## src/rtl/clock_pkg.sv

```systemverilog
// Shared definitions for the digital clock: mode and cursor encodings plus
// the BCD digit maxima. Used by time_keeper and by the display driver.
package clock_pkg;

  typedef enum logic [1:0] {
    SETUP   = 2'b00,
    TIME24  = 2'b01,
    SECONDS = 2'b10,
    TIME12  = 2'b11
  } mode_e;

  typedef enum logic [1:0] {
    FIRSTDIGIT  = 2'd0,
    SECONDDIGIT = 2'd1,
    THIRDDIGIT  = 2'd2,
    FOURTHDIGIT = 2'd3
  } cursor_e;

  // Largest legal value of each kind of digit field
  localparam logic [2:0] TENS_MAX             = 3'd5;
  localparam logic [3:0] UNITS_MAX            = 4'd9;
  localparam logic [1:0] HOUR_TENS_MAX        = 2'd2;
  localparam logic [3:0] HOUR_UNITS_MAX_AT_20 = 4'd3;

endpackage

```

## src/rtl/sec_prescaler.sv

```systemverilog
// Divides clk down to a once-per-second strobe and an optional blink wave.
// sec_tick is a single-cycle strobe decoded from the counter register; the
// consumer registers it so that its own time update lands on the same edge.
// Optional feature macro: TIME_KEEPER_BLINK_EN (free-running counter + blink).
module sec_prescaler #(
  parameter int CLK_HZ = 50_000_000
) (
  input  logic clk,
  input  logic rst_n,
  input  logic hold,
  output logic sec_tick,
  output logic blink
);

  localparam int             CW   = (CLK_HZ > 2) ? $clog2(CLK_HZ) : 1;
  localparam logic [CW-1:0]  LAST = CW'(CLK_HZ - 1);

  logic [CW-1:0] cnt_q;
  logic [CW-1:0] cnt_d;

  // Next count: held at zero while hold is asserted, otherwise wraps at LAST
  always_comb begin
    cnt_d = cnt_q;
    if (hold) begin
      cnt_d = '0;
    end else if (cnt_q == LAST) begin
      cnt_d = '0;
    end else begin
      cnt_d = cnt_q + CW'(1);
    end
  end

  // Prescaler counter register
  always_ff @(posedge clk) begin
    if (!rst_n) begin
      cnt_q <= '0;
    end else begin
      cnt_q <= cnt_d;
    end
  end

  assign sec_tick = !hold && (cnt_q == LAST);

`ifdef TIME_KEEPER_BLINK_EN
  localparam logic [CW-1:0] HALF = CW'(CLK_HZ / 2 - 1);

  logic [CW-1:0] free_q;
  logic [CW-1:0] free_d;
  logic          blink_q;
  logic          blink_d;

  // Free-running copy of the counter keeps blink alive during setup
  always_comb begin
    free_d  = free_q;
    blink_d = blink_q;
    if (free_q == LAST) begin
      free_d = '0;
    end else begin
      free_d = free_q + CW'(1);
    end
    if ((free_q == HALF) || (free_q == LAST)) begin
      blink_d = ~blink_q;
    end else begin
      blink_d = blink_q;
    end
  end

  // Free counter and blink registers
  always_ff @(posedge clk) begin
    if (!rst_n) begin
      free_q  <= '0;
      blink_q <= 1'b0;
    end else begin
      free_q  <= free_d;
      blink_q <= blink_d;
    end
  end

  assign blink = blink_q;
`else
  assign blink = 1'b0;
`endif

endmodule

```

## src/rtl/time_keeper.sv

```systemverilog
// Time-of-day counter with BCD fields and two-button time setup.
// Optional feature macro: TIME_KEEPER_BLINK_EN (enables the blink output).
module time_keeper
  import clock_pkg::*;
#(
  parameter int CLK_HZ = 50_000_000
) (
  input  logic       clk,
  input  logic       rst_n,
  input  logic [1:0] mode,
  input  logic       btn_next,
  input  logic       btn_inc,
  output logic [3:0] secondsLower,
  output logic [2:0] secondsUpper,
  output logic [3:0] minutesLower,
  output logic [2:0] minutesUpper,
  output logic [3:0] hoursLower,
  output logic [1:0] hoursUpper,
  output logic [1:0] location,
  output logic       sec_tick,
  output logic       blink
);

  logic       hold_s, tick_s, next_rise_s, inc_rise_s;
  logic [3:0] sl_q, sl_d, ml_q, ml_d, hl_q, hl_d;
  logic [2:0] su_q, su_d, mu_q, mu_d;
  logic [1:0] hu_q, hu_d, loc_q, loc_d;
  logic       tick_q, tick_d, next_hist_q, inc_hist_q;

  assign hold_s      = (mode == SETUP);
  assign next_rise_s = btn_next && !next_hist_q;
  assign inc_rise_s  = btn_inc && !inc_hist_q;

  sec_prescaler #(.CLK_HZ(CLK_HZ)) u_prescaler (
    .clk      (clk),
    .rst_n    (rst_n),
    .hold     (hold_s),
    .sec_tick (tick_s),
    .blink    (blink)
  );

  // Next-state: BCD carry chain in run modes, per-digit editing in setup
  always_comb begin
    sl_d = sl_q; su_d = su_q; ml_d = ml_q; mu_d = mu_q;
    hl_d = hl_q; hu_d = hu_q; loc_d = loc_q; tick_d = 1'b0;
    if (hold_s) begin
      sl_d = 4'd0;
      su_d = 3'd0;
      if (inc_rise_s) begin
        case (loc_q)
          FIRSTDIGIT: begin
            if (hu_q == HOUR_TENS_MAX) begin
              hu_d = 2'd0;
            end else begin
              hu_d = hu_q + 2'd1;
              if ((hu_d == HOUR_TENS_MAX) && (hl_q > HOUR_UNITS_MAX_AT_20)) begin
                hl_d = HOUR_UNITS_MAX_AT_20;
              end else begin
                hl_d = hl_q;
              end
            end
          end
          SECONDDIGIT: begin
            if (hu_q == HOUR_TENS_MAX) begin
              hl_d = (hl_q >= HOUR_UNITS_MAX_AT_20) ? 4'd0 : hl_q + 4'd1;
            end else begin
              hl_d = (hl_q >= UNITS_MAX) ? 4'd0 : hl_q + 4'd1;
            end
          end
          THIRDDIGIT:  mu_d = (mu_q >= TENS_MAX) ? 3'd0 : mu_q + 3'd1;
          FOURTHDIGIT: ml_d = (ml_q >= UNITS_MAX) ? 4'd0 : ml_q + 4'd1;
          default:     ml_d = ml_q;
        endcase
      end else begin
        hu_d = hu_q;
      end
      if (next_rise_s) begin
        loc_d = loc_q + 2'd1;
      end else begin
        loc_d = loc_q;
      end
    end else begin
      tick_d = tick_s;
      if (!tick_s) begin
        sl_d = sl_q;
      end else if (sl_q < UNITS_MAX) begin
        sl_d = sl_q + 4'd1;
      end else begin
        sl_d = 4'd0;
        if (su_q < TENS_MAX) begin
          su_d = su_q + 3'd1;
        end else begin
          su_d = 3'd0;
          if (ml_q < UNITS_MAX) begin
            ml_d = ml_q + 4'd1;
          end else begin
            ml_d = 4'd0;
            if (mu_q < TENS_MAX) begin
              mu_d = mu_q + 3'd1;
            end else begin
              mu_d = 3'd0;
              if ((hu_q == HOUR_TENS_MAX) && (hl_q >= HOUR_UNITS_MAX_AT_20)) begin
                hu_d = 2'd0;
                hl_d = 4'd0;
              end else if (hl_q >= UNITS_MAX) begin
                hu_d = hu_q + 2'd1;
                hl_d = 4'd0;
              end else begin
                hl_d = hl_q + 4'd1;
              end
            end
          end
        end
      end
    end
  end

  // Time, cursor, tick and button-history registers
  always_ff @(posedge clk) begin
    if (!rst_n) begin
      sl_q <= 4'd0; su_q <= 3'd0; ml_q <= 4'd0; mu_q <= 3'd0;
      hl_q <= 4'd0; hu_q <= 2'd0; loc_q <= 2'd0; tick_q <= 1'b0;
      next_hist_q <= 1'b0; inc_hist_q <= 1'b0;
    end else begin
      sl_q <= sl_d; su_q <= su_d; ml_q <= ml_d; mu_q <= mu_d;
      hl_q <= hl_d; hu_q <= hu_d; loc_q <= loc_d; tick_q <= tick_d;
      next_hist_q <= btn_next; inc_hist_q <= btn_inc;
    end
  end

  assign secondsLower = sl_q;
  assign secondsUpper = su_q;
  assign minutesLower = ml_q;
  assign minutesUpper = mu_q;
  assign hoursLower   = hl_q;
  assign hoursUpper   = hu_q;
  assign location     = loc_q;
  assign sec_tick     = tick_q;

endmodule

```

## config.mk

```make
export PLATFORM = asap7
export DESIGN_NAME = time_keeper
export DESIGN_NICKNAME = d
export VERILOG_FILES = /design/src/rtl/clock_pkg.sv /design/src/rtl/sec_prescaler.sv /design/src/rtl/time_keeper.sv
export SDC_FILE = /design/constraint.sdc
export NUM_CORES = 1
export LEC_CHECK = 0
export CELL_PAD_IN_SITES_DETAIL_PLACEMENT = 1
export CELL_PAD_IN_SITES_GLOBAL_PLACEMENT = 1
export CORE_MARGIN = 1
export CORE_UTILIZATION = 53
export CORNER = TC
export CTS_CLUSTER_DIAMETER = 40
export CTS_CLUSTER_SIZE = 14
export DETAILED_ROUTE_END_ITERATION = 6
export DONT_BUFFER_PORTS = 1
export PLACE_DENSITY_LB_ADDON = 0.1
export SLEW_MARGIN = 20
export SYNTH_ARGS = -nofsm -noshare
export SYNTH_HDL_FRONTEND = slang
export SYNTH_SLANG_ARGS = --single-unit
```

## constraint.sdc

```tcl
# times in ps, capacitances in fF
create_clock -name clk -period 600 [get_ports clk]
set_clock_uncertainty 10 [all_clocks]
set_input_delay 0 -clock clk [delete_from_list [all_inputs] [get_ports clk]]
set_output_delay 0 -clock clk [all_outputs]
set_load 0.5 [all_outputs]
```

Word-level counts from Yosys, hierarchy flattened
Index checks and enable logic that the tools add are counted. Widths: inputs -> output; s select.

Register bits: 51. Input port bits: 6. Output and inout bits: 24.

Add/subtract/negate cells: 8. Magnitude comparators: 9. Eq/ne operators: 17. Muxes and demuxes: 44. Bitwise operators: 2. Reductions and logical operators: 20.

Operator list (number): $mux 4 (22); $mux 3 (10); $add 26x1->26 const B (1); $eq 26x26->1 const B (1); $mux 2 (11); $add 4x1->4 const B (3); $ne 3x3->1 const B (3); $reduce_and 9->1 (1); $eq 2x2->1 const B (4); $ge 4x4->1 const B (2); $lt 4x4->1 const B (2); $ne 2x1->1 const B (4); $ne 2x2->1 const B (4); $pmux 4 s2 (1); $reduce_and 8->1 (1); $add 3x1->3 const B (2); $lt 3x3->1 const B (2); $reduce_and 6->1 (1); $logic_and 1x1->1 (5); $reduce_and 5->1 (1); $add 2x1->2 const B (2); $ge 4x2->1 const B (1); $gt 4x2->1 const B (1); $logic_not 2->1 (2); other kinds (9) (13).

Longest topological paths before layout
Gate-level depths: netlist (run 1).

Word-level depth: 9. Gate-level depth with buffers: 8. Gate-level depth less buffers: 6.

Cells and area by module
From an unflattened synthesis (run 1), not the netlist that was laid out.

Cell total of the unflattened synthesis: 308. Area, all modules: 39.147 um2.

By module, submodules not included: time_keeper (instances 1, cells each 179, area an instance 21.535 um2, seq. area each 7.290 um2); sec_prescaler (instances 1, cells each 129, area an instance 17.613 um2, seq. area each 7.582 um2).

Worst setup path before layout (run 1)
OpenSTA, ideal clock, no wires.

Kind: flip-flop to flip-flop. From: register u_prescaler.cnt_q[0]. To: register hl_q[3] (netlist: hoursLower[3]). Setup time: 21.6 ps. Arrival: 337.3 ps. Required time: 568.4 ps. Path slack: 231.1 ps. Cell stages (with the launch flop): 9. Path through: DFFHQNx1 -> OR5x1 -> BUFx3 -> OR3x1 -> OR5x1 -> BUFx3 -> OA21x2 -> OR4x1 -> OAI22x1.

Cells in the longest elaborated chain, start to end: 4.

Ends and longest elaborated chain: start, declared (line sec_prescaler.sv:18) `logic [CW-1:0] cnt_q;`; start signal, assigned (line sec_prescaler.sv:38) `cnt_q <= cnt_d;`; $eq 26x26->1 (line sec_prescaler.sv:42) `assign sec_tick = !hold && (cnt_q == LAST);`; $logic_and 1x1->1 (line sec_prescaler.sv:42); $reduce_bool 2->1 (no line); $reduce_and 9->1 (no line); end signal, assigned (line time_keeper.sv:126) `hl_q <= hl_d; hu_q <= hu_d; loc_q <= loc_d; tick_q <= tick_d;`; end, declared (line time_keeper.sv:25) `logic [3:0] sl_q, sl_d, ml_q, ml_d, hl_q, hl_d;`.

Every way passes these cells. A chain may end at the register's enable or synchronous reset.

Worst setup path after layout (run 1)
Ends and elaborated chain as after synthesis.

==> metrics.cfg, run 1 <==
[routing]
drt-m2-wl_um = 303
drc = 0
wl_m4_um = 48
vias = 2682
viasPerCell = 7.15
wl_m3_um = 333
drt-total-wl_um = 711
drtPass1Iterations = 3
wl_per_cell_um = 1.90
ant_nets = 0
drtIter0Drc = 68

[floorplan]
initial_core_util_pct = 55.5
io_pins = 30
design.die.area_um2 = 109
die_h_um = 10.4
rows = 30
core_um2 = 67.8
die_x_um = 10.4

[sta]
report.final.hold_viol_count = 0
setup_violations = 0
finalSetupTns_ps = 0
rsz0062_at_grt = false
slew_headroom_pct = 49.2
drv_slew = 0
period_share_pct = 70.1
fin_crit_ps = 420
worstMarginPinSlew_ps = 163
clock.fmax_mhz = 2380

[layout]
drive_above_1_share_pct = 28.3
syn_to_final_growth_pct = 7.86
final_cell_mix = DFFHQNx1, INVx1, AND3x1
layout_commonest_cell = DFFHQNx1
fin_util_pct = 59.9
nNetsFinal = 320
fill_cells = 545
final_cell_area_um2 = 40.6
diodes = 0

[critical_path]
critical_path_required_ps = 639
cpLargestDelayFamily = simple AND/OR/NAND/NOR gates
cp_slowest_stage_delay_ps = 76
end_kind = flip-flop
cp.arrival_ps = 459
crit_path_frequent_cell = OR5x1
critical_path_class = flip-flop to flip-flop
cp_max_fo = 8
crit_chain = OR5x1 > OR3x1 > OR5x1 > OA21x2 > OR4x1 > OAI22x1 > BUFx2
slowest_stage = DFFHQNx1
r2r-start = u_prescaler.cnt_q[0]
start_kind = flip-flop
crit_start = u_prescaler.cnt_q[0]
critPathBufInv = 1

[synthesis]
synth_cells = 298
ys_seq_elements = 51
ys_warn_count = 1
synth_top_cells_by_area = DFFHQNx1, AND3x1, OA21x2
yosysTopAreaCell = DFFHQNx1
syn-cell-area_um2 = 37.6
avgSynthCellArea_um2 = 0.126
synth_nets = 304
synth_seq_area_share_pct = 39.5
netlist.area_leader.share_pct = 39.5
synth_cell_type_count = 28

[global_routing]
overflow = 0
grt_pass1_vias = 2536
grt_pass1_wl_um = 1180
grt_max_degree = 23
track_usage_pct = 8.13

[placed_design]
port_buffers = 0
place_congestion = 0.564
postPlaceCellArea_um2 = 38.5
post-dp-hpwl_um = 501

[pwr]
powerDensity_mw_per_mm2 = 3830
pwr-share-seq_pct = 65.3
ir_drop_uv = 1140
swShare_pct = 25.0
p_int_mw = 0.116
leakage_nw = 36.6
p_sw_mw = 0.0389
clockPowerShare_pct = 28.5
combPwrFrac_pct = 6.2

[status]
status = finished clean

[clock_tree]
cts_sinks = 51
cts.path.max_buffers = 2
cts_made_buffers = 5
clk_pin_slew_worst_paths_ps = 47
tritoncts = done
clk_latency_ps = 59
htreeDepth = 2
root_buffer = BUFx2
post-cts-setup-buffers = 0

[hold_path]
holdCritStartpoint = mode[0]
hold_path.class = input port to flip-flop

[flow_run]
drv_cap = 0

cell usage after synthesis:
library cell,number
DFFHQNx1,51
AND3x1,31
INVx1,31
OA21x2,20
AO21x1,16
NAND2x1,15
AND2x2,14
NOR2x1,13
OR3x1,12
AND4x1,11
OAI21x1,11
BUFx2,10
OR2x2,10
OR4x1,10
OA211x2,8
AOI21x1,7
XOR2x2,5
AND5x1,4
OR5x1,4
NOR3x1,3
XNOR2x2,3
AO32x1,2
BUFx3,2
AO22x1,1
AOI211x1,1
NAND3x1,1
OAI22x1,1
TIELOx1,1
cells by family after synthesis:
kind of cell | Yosys count | share of synthesized area [%]
XOR/XNOR | 8 | 3.41
buffers and inverters | 43 | 6.00
AO/OA/AOI/OAI | 67 | 19.0
AND/OR/NAND/NOR | 128 | 32.0
flip-flops | 51 | 39.5
other | 1 | 0.116
power groups by stage:
stage | combinational (mW) | clock, mW | sequential (mW)
6_report | 0.00966 | 0.0443 | 0.101
3_3_place_gp | 0.00683 | 0 | 0.106
4_1_cts | 0.00951 | 0.0448 | 0.101
3_5_place_dp | 0.00684 | 0 | 0.106
5_1_grt | 0.0102 | 0.0478 | 0.101
2_1_floorplan | 0.00713 | 0 | 0.106
sequential cells by signal (all words and copies together), names as in the netlist:
| signal | cells |
|---|---|
| secondsLower | 4 |
| secondsUpper | 3 |
| location | 2 |
| minutesLower | 4 |
| hoursUpper | 2 |
| u_prescaler.cnt_q | 26 |
| sec_tick | 1 |
| hoursLower | 4 |
| inc_hist_q | 1 |
| next_hist_q | 1 |
| minutesUpper | 3 |
metrics by stage:
step	setup WS [ps]	hold slack (ps)	power, mW	std cells
2_1_floorplan	231	-3.95	0.113	298
3_3_place_gp	212	-5.39	0.113	346
3_5_place_dp	206	-4.67	0.113	346
4_1_cts	180	0.381	0.156	375
5_1_grt	168	1.32	0.159	375
6_report	180	4.96	0.155	375
area by class of cell:
class	instances	area, um^2	share of cell area, %
sequential	51	14.9	36.6
tap	60	1.75	4.31
inverter	31	1.36	3.34
multi-input combinational	203	20.5	50.4
clock buffer	6	0.437	1.08
clock inverter	2	0.146	0.359
timing repair buffer	21	1.53	3.77
tie	1	0.0437	0.108
routing by layer:
metal | track usage (%) | share of wire (%)
M5 | 2.00 | 3.5
M3 | 15.0 | 47
M4 | 3.10 | 6.8
M7 | 0 | 0
M6 | 0 | 0
M2 | 19.6 | 43
path summary, 6_finish.rpt:
check	end	slack, ps	cells after the start
min reg2reg	u_prescaler.cnt_q[21]	48	1
max reg2reg	hoursLower[3]	180	7
min	location[0]	5	4
max	hoursLower[3]	180	7
tightest hold or removal path, cell delays in order:
cell and delay (ps):
NOR2x1 22, AND3x1 28, XNOR2x2 25, AND2x2 19
what timing repair did:
item | CTS | global route
resized for setup | 0 | 0
endpoints found under the hold margin | 30 | 0
hold buffers | 21 | 0
endpoints found under the setup margin | 0 | 0
Power figures use the tool's default switching activity.
==> run 2: changes to the inputs <==
--- a/config.mk
+++ b/config.mk
@@ -8,7 +8,7 @@
 export CELL_PAD_IN_SITES_DETAIL_PLACEMENT = 1
 export CELL_PAD_IN_SITES_GLOBAL_PLACEMENT = 1
 export CORE_MARGIN = 1
-export CORE_UTILIZATION = 53
+export CORE_UTILIZATION = 49
 export CORNER = TC
 export CTS_CLUSTER_DIAMETER = 40
 export CTS_CLUSTER_SIZE = 14
==> constraint.sdc (replaced) <==
# times in ps, capacitances in fF
create_clock -name clk -period 440 [get_ports clk]
set_clock_uncertainty 10 [all_clocks]
set_input_delay 0 -clock clk [delete_from_list [all_inputs] [get_ports clk]]
set_output_delay 0 -clock clk [all_outputs]
set_load 0.5 [all_outputs]
==> run 2 against run 1 <==
Die area increased by 6.6%. Largest power group unchanged. Largest cell class unchanged. Cell count rose by 1.6%. Highest routed layer unchanged. Sequential cell count unchanged.
==> metrics.cfg, run 2 (same netlist as run 1, synthesis figures left out) <==
[layout]
nNetsFinal = 322  ; +0.63%
layout_commonest_cell = DFFHQNx1
top_register = u_prescaler.cnt_q
diodes = 0  ; unchanged
largest_reg_flops = 26  ; unchanged
fin_util_pct = 54.7  ; -5.2 points
syn_to_final_growth_pct = 9.10
final_cell_mix = DFFHQNx1, INVx1, AND3x1
drive_above_1_share_pct = 28.7  ; +0.45 points
fill_cells = 536  ; -1.7%

[placed_design]
port_buffers = 0  ; unchanged
dp_slack_ps = 64.0  ; -142 ps
place_congestion = 0.535  ; -5.2%
post-dp-hpwl_um = 502  ; +0.26%

[sta]
drv_slew = 0  ; unchanged
period_share_pct = 85.7  ; +16 points
rsz0062_at_grt = false
finalSetupTns_ps = 0  ; unchanged
fin_hold_ws_ps = 11.2  ; +6.21 ps
slew_headroom_pct = 69.8  ; +21 points
setup_violations = 0  ; unchanged
fin_crit_ps = 377  ; -43.4 ps
worstMarginPinSlew_ps = 96.7  ; -65.9 ps
report.final.hold_viol_count = 0  ; unchanged
clock.fmax_mhz = 2650  ; +12%
setup_slack_ps = 62.9  ; -117 ps

[critical_path]
cp_slowest_stage_delay_ps = 75  ; about the same
cp_max_fo = 8  ; unchanged
reg2reg_setup_slack_ps = 63  ; -117 ps
critPathBufInv = 0  ; -1
crit_chain = OR5x1 > NOR3x1 > AND5x1 > AND3x1 > AND4x1 > OA21x2
critical_path_class = flip-flop to flip-flop
cpLargestDelayFamily = simple AND/OR/NAND/NOR gates
start_kind = flip-flop
critical_path_required_ps = 482  ; -157 ps
slowest_stage = DFFHQNx1
end_kind = flip-flop
cp.arrival_ps = 419  ; -40 ps

[global_routing]
grt_pass1_wl_um = 1190  ; +0.85%
track_usage_pct = 7.97  ; -0.16 points
grt_max_degree = 16  ; -30%
overflow = 0  ; unchanged
grt_pass1_vias = 2579  ; +1.7%

[hold_path]
hold_path.class = input port to flip-flop

[pwr]
ir_drop_uv = 1430  ; +26%
powerDensity_mw_per_mm2 = 5430  ; +42%
leakage_nw = 37.1  ; +1.5%

[clock_tree]
clk_latency_ps = 60  ; about the same
clk_pin_slew_worst_paths_ps = 48  ; about the same
ctsHoldBuffers = 21  ; unchanged
htreeDepth = 2  ; unchanged
tritoncts = done
post-cts-setup-buffers = 0  ; unchanged
cts_sinks = 51  ; unchanged
cts_made_buffers = 5  ; unchanged
cts_resized = 0  ; unchanged
cts.path.max_buffers = 2  ; unchanged
root_buffer = BUFx2

[routing]
ant_nets = 0  ; unchanged
wl_m4_um = 46  ; -4.2%
vias = 2634  ; -1.8%
drtIter0Drc = 75  ; +10%
wl_per_cell_um = 1.87  ; -1.4%
drt-total-wl_um = 712  ; +0.14%
viasPerCell = 6.91  ; -3.3%
drt-m2-wl_um = 304  ; +0.33%
wl_m3_um = 333  ; unchanged
drc = 0  ; unchanged
drtPass1Iterations = 3  ; unchanged

[floorplan]
die_x_um = 10.8  ; +3.2%
design.die.area_um2 = 116  ; +6.6%
initial_core_util_pct = 50.1  ; -5.4 points
die_h_um = 10.8  ; +3.2%
io_pins = 30  ; unchanged
rows = 32  ; +6.7%
core_um2 = 75.1  ; +11%

[status]
status = finished clean

[flow_run]
drv_cap = 0  ; unchanged

run 2: cell count changes in the layout (fill, tap and decap cells not counted):
cell    previous run  this run
BUFx2             27        26
BUFx10             0         1
INVx3              2         1
BUFx4f             0         1
BUFx3              0         2
run 2: worst min-delay path: stages:
cell and delay, ps:
BUFx2 15, BUFx2 18, BUFx2 31, OA21x2 24, OA21x2 15
run 2: metal layers:
layer / part of all wire [%] / global-route usage [%]
M2: 43 / 18.3
M3: 47 / 15.8
M4: 6.5 / 2.12
M5: 3.9 / 2.65
M6: 0 / 0
M7: 0 / 0
run 2: final timing paths:
path,start,end,depth (start not counted)
worst max register to register,u_prescaler.cnt_q[0],secondsUpper[1],6
worst min register to register,u_prescaler.cnt_q[21],u_prescaler.cnt_q[21],1
worst min-delay path,rst_n,minutesUpper[1],5
worst max-delay path,u_prescaler.cnt_q[0],secondsUpper[1],6
run 2: layout make-up:
cell class,instances,area (um^2),area share (%)
clock buffers,7,0.685,1.67
clock inverters,1,0.0729,0.177
inverters,31,1.36,3.30
multi-input cells,203,20.5,49.8
flip-flops and latches,51,14.9,36.2
well taps,64,1.87,4.54
tie cells,1,0.0437,0.106
repair buffers,23,1.71,4.15
run 2: per-stage QoR:
stage               power, mW  cell area [um^2]  cells
floorplan               0.154              37.6    298
global placement        0.154              38.8    352
detailed placement      0.154              38.8    352
CTS                     0.224              41.1    381
global route            0.228              41.1    381
finish                  0.223              41.1    381
run 2: report_power, final:
part	total [mW]	switching, mW	internal, mW
clock network	0.0709	0.0447	0.0262
registers	0.138	0.00127	0.137
logic	0.0139	0.00733	0.00651
total	0.223	0.0533	0.170
==> run 3: changes to the inputs <==
--- a/config.mk
+++ b/config.mk
@@ -5,10 +5,11 @@
 export SDC_FILE = /design/constraint.sdc
 export NUM_CORES = 1
 export LEC_CHECK = 0
+export ABC_AREA = 1
 export CELL_PAD_IN_SITES_DETAIL_PLACEMENT = 1
 export CELL_PAD_IN_SITES_GLOBAL_PLACEMENT = 1
 export CORE_MARGIN = 1
-export CORE_UTILIZATION = 49
+export CORE_UTILIZATION = 45
 export CORNER = TC
 export CTS_CLUSTER_DIAMETER = 40
 export CTS_CLUSTER_SIZE = 14
==> run 3 against run 2 <==
Die area up 24%. Worst hold slack worse by 8.6 ps. Worst setup slack better by 4.8 ps. Combinational power grew 52%. Cell count up 22%. Count of clock-buffer cells in the layout increased by 1. Routed wire length is 14% higher. Utilization shrank 3.8 points. Sequential share of layout area shrank 5.9 points. Power increased by 12%. First-iteration DRC count decreased by 24%. Largest cell class unchanged. Highest routed layer unchanged.
==> metrics.cfg, run 3 <==
[layout]
diodes = 0  ; unchanged
drive_above_1_share_pct = 24.1  ; -4.6 points
nNetsFinal = 399  ; +24%
stdcell_count = 466  ; +22%
top_register = u_prescaler.cnt_q
fill_cells = 688  ; +28%
largest_reg_flops = 26  ; unchanged
final_cell_mix = INVx1, DFFHQNx1, NAND2x1
syn_to_final_growth_pct = 9.21  ; about the same

[synthesis]
synth_nets = 377  ; +24%
synth_cell_type_count = 33  ; +18%
avgSynthCellArea_um2 = 0.121  ; -4.1%
synth_top_flop_cell = DFFHQNx1
synth_top_cells_by_area = DFFHQNx1, NAND2x1, NOR2x1
synth_cells = 371  ; +24%
ys_warn_count = 1  ; unchanged
synthArstFlopShare_pct = 0  ; unchanged
synthTopCellsByCount = DFFHQNx1, INVx1, NAND2x1, NOR2x1, AND3x1
netlist.area_leader.share_pct = 33.1  ; -6.4 points
synth_seq_area_share_pct = 33.1  ; -6.4 points
ys_seq_elements = 51  ; unchanged
yosysTopAreaCell = DFFHQNx1
syn-cell-area_um2 = 45.0  ; +19%

[clock_tree]
root_buffer = BUFx2
clk_pin_slew_worst_paths_ps = 48  ; about the same
cts.path.max_buffers = 2  ; unchanged
tritoncts = done
cts_sinks = 51  ; unchanged
cts_made_buffers = 5  ; unchanged
htreeDepth = 2  ; unchanged
clk_latency_ps = 59  ; about the same
post-cts-setup-buffers = 0  ; unchanged

[global_routing]
overflow = 0  ; unchanged
grt_pass1_wl_um = 1390  ; +16%
track_usage_pct = 7.08  ; -0.89 points
grt_pass1_vias = 2968  ; +15%
grt_max_degree = 24  ; +8

[critical_path]
cp_max_fo = 10  ; +2
r2r-start = u_prescaler.cnt_q[2]
rr_endpoint = hoursLower[1]
critical_path_class = flip-flop to flip-flop
critical_path_required_ps = 477  ; -5 ps
end_kind = flip-flop
start_kind = flip-flop
cp.arrival_ps = 409  ; -9 ps
ff2ff_path_depth = 10  ; +4
reg2reg_setup_slack_ps = 68  ; +5 ps

[status]
status = finished clean

[flow_run]
drv_cap = 0  ; unchanged

[sta]
period_share_pct = 84.6  ; -1.1 points
setup_violations = 0  ; unchanged
drv_slew = 0  ; unchanged
setup_slack_ps = 67.7  ; +4.77 ps
finalSetupTns_ps = 0  ; unchanged
worstMarginPinSlew_ps = 131  ; +34.6 ps
rsz0062_at_grt = false
fin_crit_ps = 372  ; -4.77 ps
report.final.hold_viol_count = 0  ; unchanged
clock.fmax_mhz = 2690  ; +1.3%
slew_headroom_pct = 59.0  ; -11 points

[routing]
ant_nets = 0  ; unchanged
drc = 0  ; unchanged
wl_per_cell_um = 1.74  ; -7.0%
drt-total-wl_um = 810  ; +14%
viasPerCell = 6.26  ; -9.5%
drtIter0Drc = 57  ; -24%
vias = 2915  ; +11%
drtPass1Iterations = 4  ; +1

[pwr]
powerDensity_mw_per_mm2 = 5080  ; -6.4%
fin_total_pwr_mw = 0.250  ; +12%
leakage_nw = 42.2  ; +14%
ir_drop_uv = 1850  ; +29%

[hold_path]
hold_path.class = input port to flip-flop
hold_end = secondsUpper[1]
holdCritStartpoint = mode[0]
hold_depth = 4  ; -1

[floorplan]
rows = 36  ; +13%
initial_core_util_pct = 46.6  ; -3.6 points
core_um2 = 96.6  ; +29%
design.die.area_um2 = 144  ; +24%
io_pins = 30  ; unchanged
die_h_um = 12.0  ; +11%
die_x_um = 12.0  ; +11%

[placed_design]
place_congestion = 0.563  ; +5.2%
port_buffers = 0  ; unchanged
post-dp-hpwl_um = 617  ; +23%
dp_slack_ps = 102  ; +38.0 ps
dp.cells = 436  ; +24%

-- run 3: changes by cell type after synthesis, moves of 8 or more --
| cell | delta |
|---|---|
| NAND2x1 | +27 |
| INVx1 | +20 |
| NOR2x1 | +20 |
| AOI21x1 | +15 |
| NAND3x1 | +15 |
| AND4x1 | -10 |
| INVx2 | +9 |
| OAI21x1 | +8 |
| OR2x2 | -8 |
-- run 3: through the flow --
step / utilization, % / area, um^2 / hold WS, ps
CTS: 50.8 / 49.1 / 0.619
floorplan: - / 45.0 / -8.20
global placement: 48.1 / 46.4 / -7.64
finish: 50.8 / 49.1 / 2.60
global route: 50.8 / 49.1 / 2.47
detailed placement: 48.1 / 46.4 / -7.17
-- run 3: worst max path at each step --
stage	start	to	cells past startpoint
finish	u_prescaler.cnt_q[2]	hoursLower[1]	10
floorplan	u_prescaler.cnt_q[2]	u_prescaler.cnt_q[17]	9
global route	u_prescaler.cnt_q[1]	hoursLower[0]	10
detailed placement	u_prescaler.cnt_q[0]	hoursLower[1]	8
CTS	u_prescaler.cnt_q[2]	hoursLower[1]	10
global placement	u_prescaler.cnt_q[0]	u_prescaler.cnt_q[24]	8
-- run 3: where the power goes --
| part | switching (mW) | leakage [nW] | internal [mW] |
|---|---|---|---|
| Combinational | 0.0134 | 29.6 | 0.00764 |
| Clock | 0.0440 | 1.43 | 0.0458 |
| Sequential | 0.00147 | 11.2 | 0.137 |
-- run 3: worst max-delay path, stage by stage, from the launching register on --
cell      delay [ps]
DFFHQNx1          77
NOR3x2            27
NAND2x2           26
NOR2x1            27
NAND2x2           22
OAI21x1           49
NAND2x2           52
OAI21x1           16
BUFx2             25
NOR2x2             9
BUFx2             17
-- run 3: cell families (layout without fill, tap and decap cells) --
family | after synthesis | in the layout | share of synthesized area [%]
buffers and inverters | 69 | 92 | 7.94
other | 1 | 1 | 0.0973
AND/OR/NAND/NOR | 171 | 171 | 39.1
AO/OA/AOI/OAI | 75 | 75 | 18.4
flip-flops | 51 | 51 | 33.1
XOR/XNOR | 4 | 4 | 1.43
-- run 3: final cells by class --
cell class | instances | area [um^2] | share of cell area, %
Inverter | 61 | 2.84 | 5.79
Sequential cell | 51 | 14.9 | 30.3
Timing Repair Buffer | 23 | 1.69 | 3.44
Tie cell | 1 | 0.0437 | 0.0891
Multi-Input combinational cell | 250 | 26.5 | 53.9
Clock buffer | 8 | 1.08 | 2.20
Tap cell | 72 | 2.10 | 4.28
-- run 3: timing repair --
action,4_1_cts,5_1_grt
gates resized for setup,0,0
hold buffers,22,0
hold endpoints to repair,25,0
-- run 3: per-layer routing --
metal	wire length, um	track usage (%)	vias up
M6	0	0	0
M4	36	1.76	26
M7	0	0	-
M2	330	15.5	1574
M1	-	-	1234
M3	421	15.3	81
M5	22	1.66	0
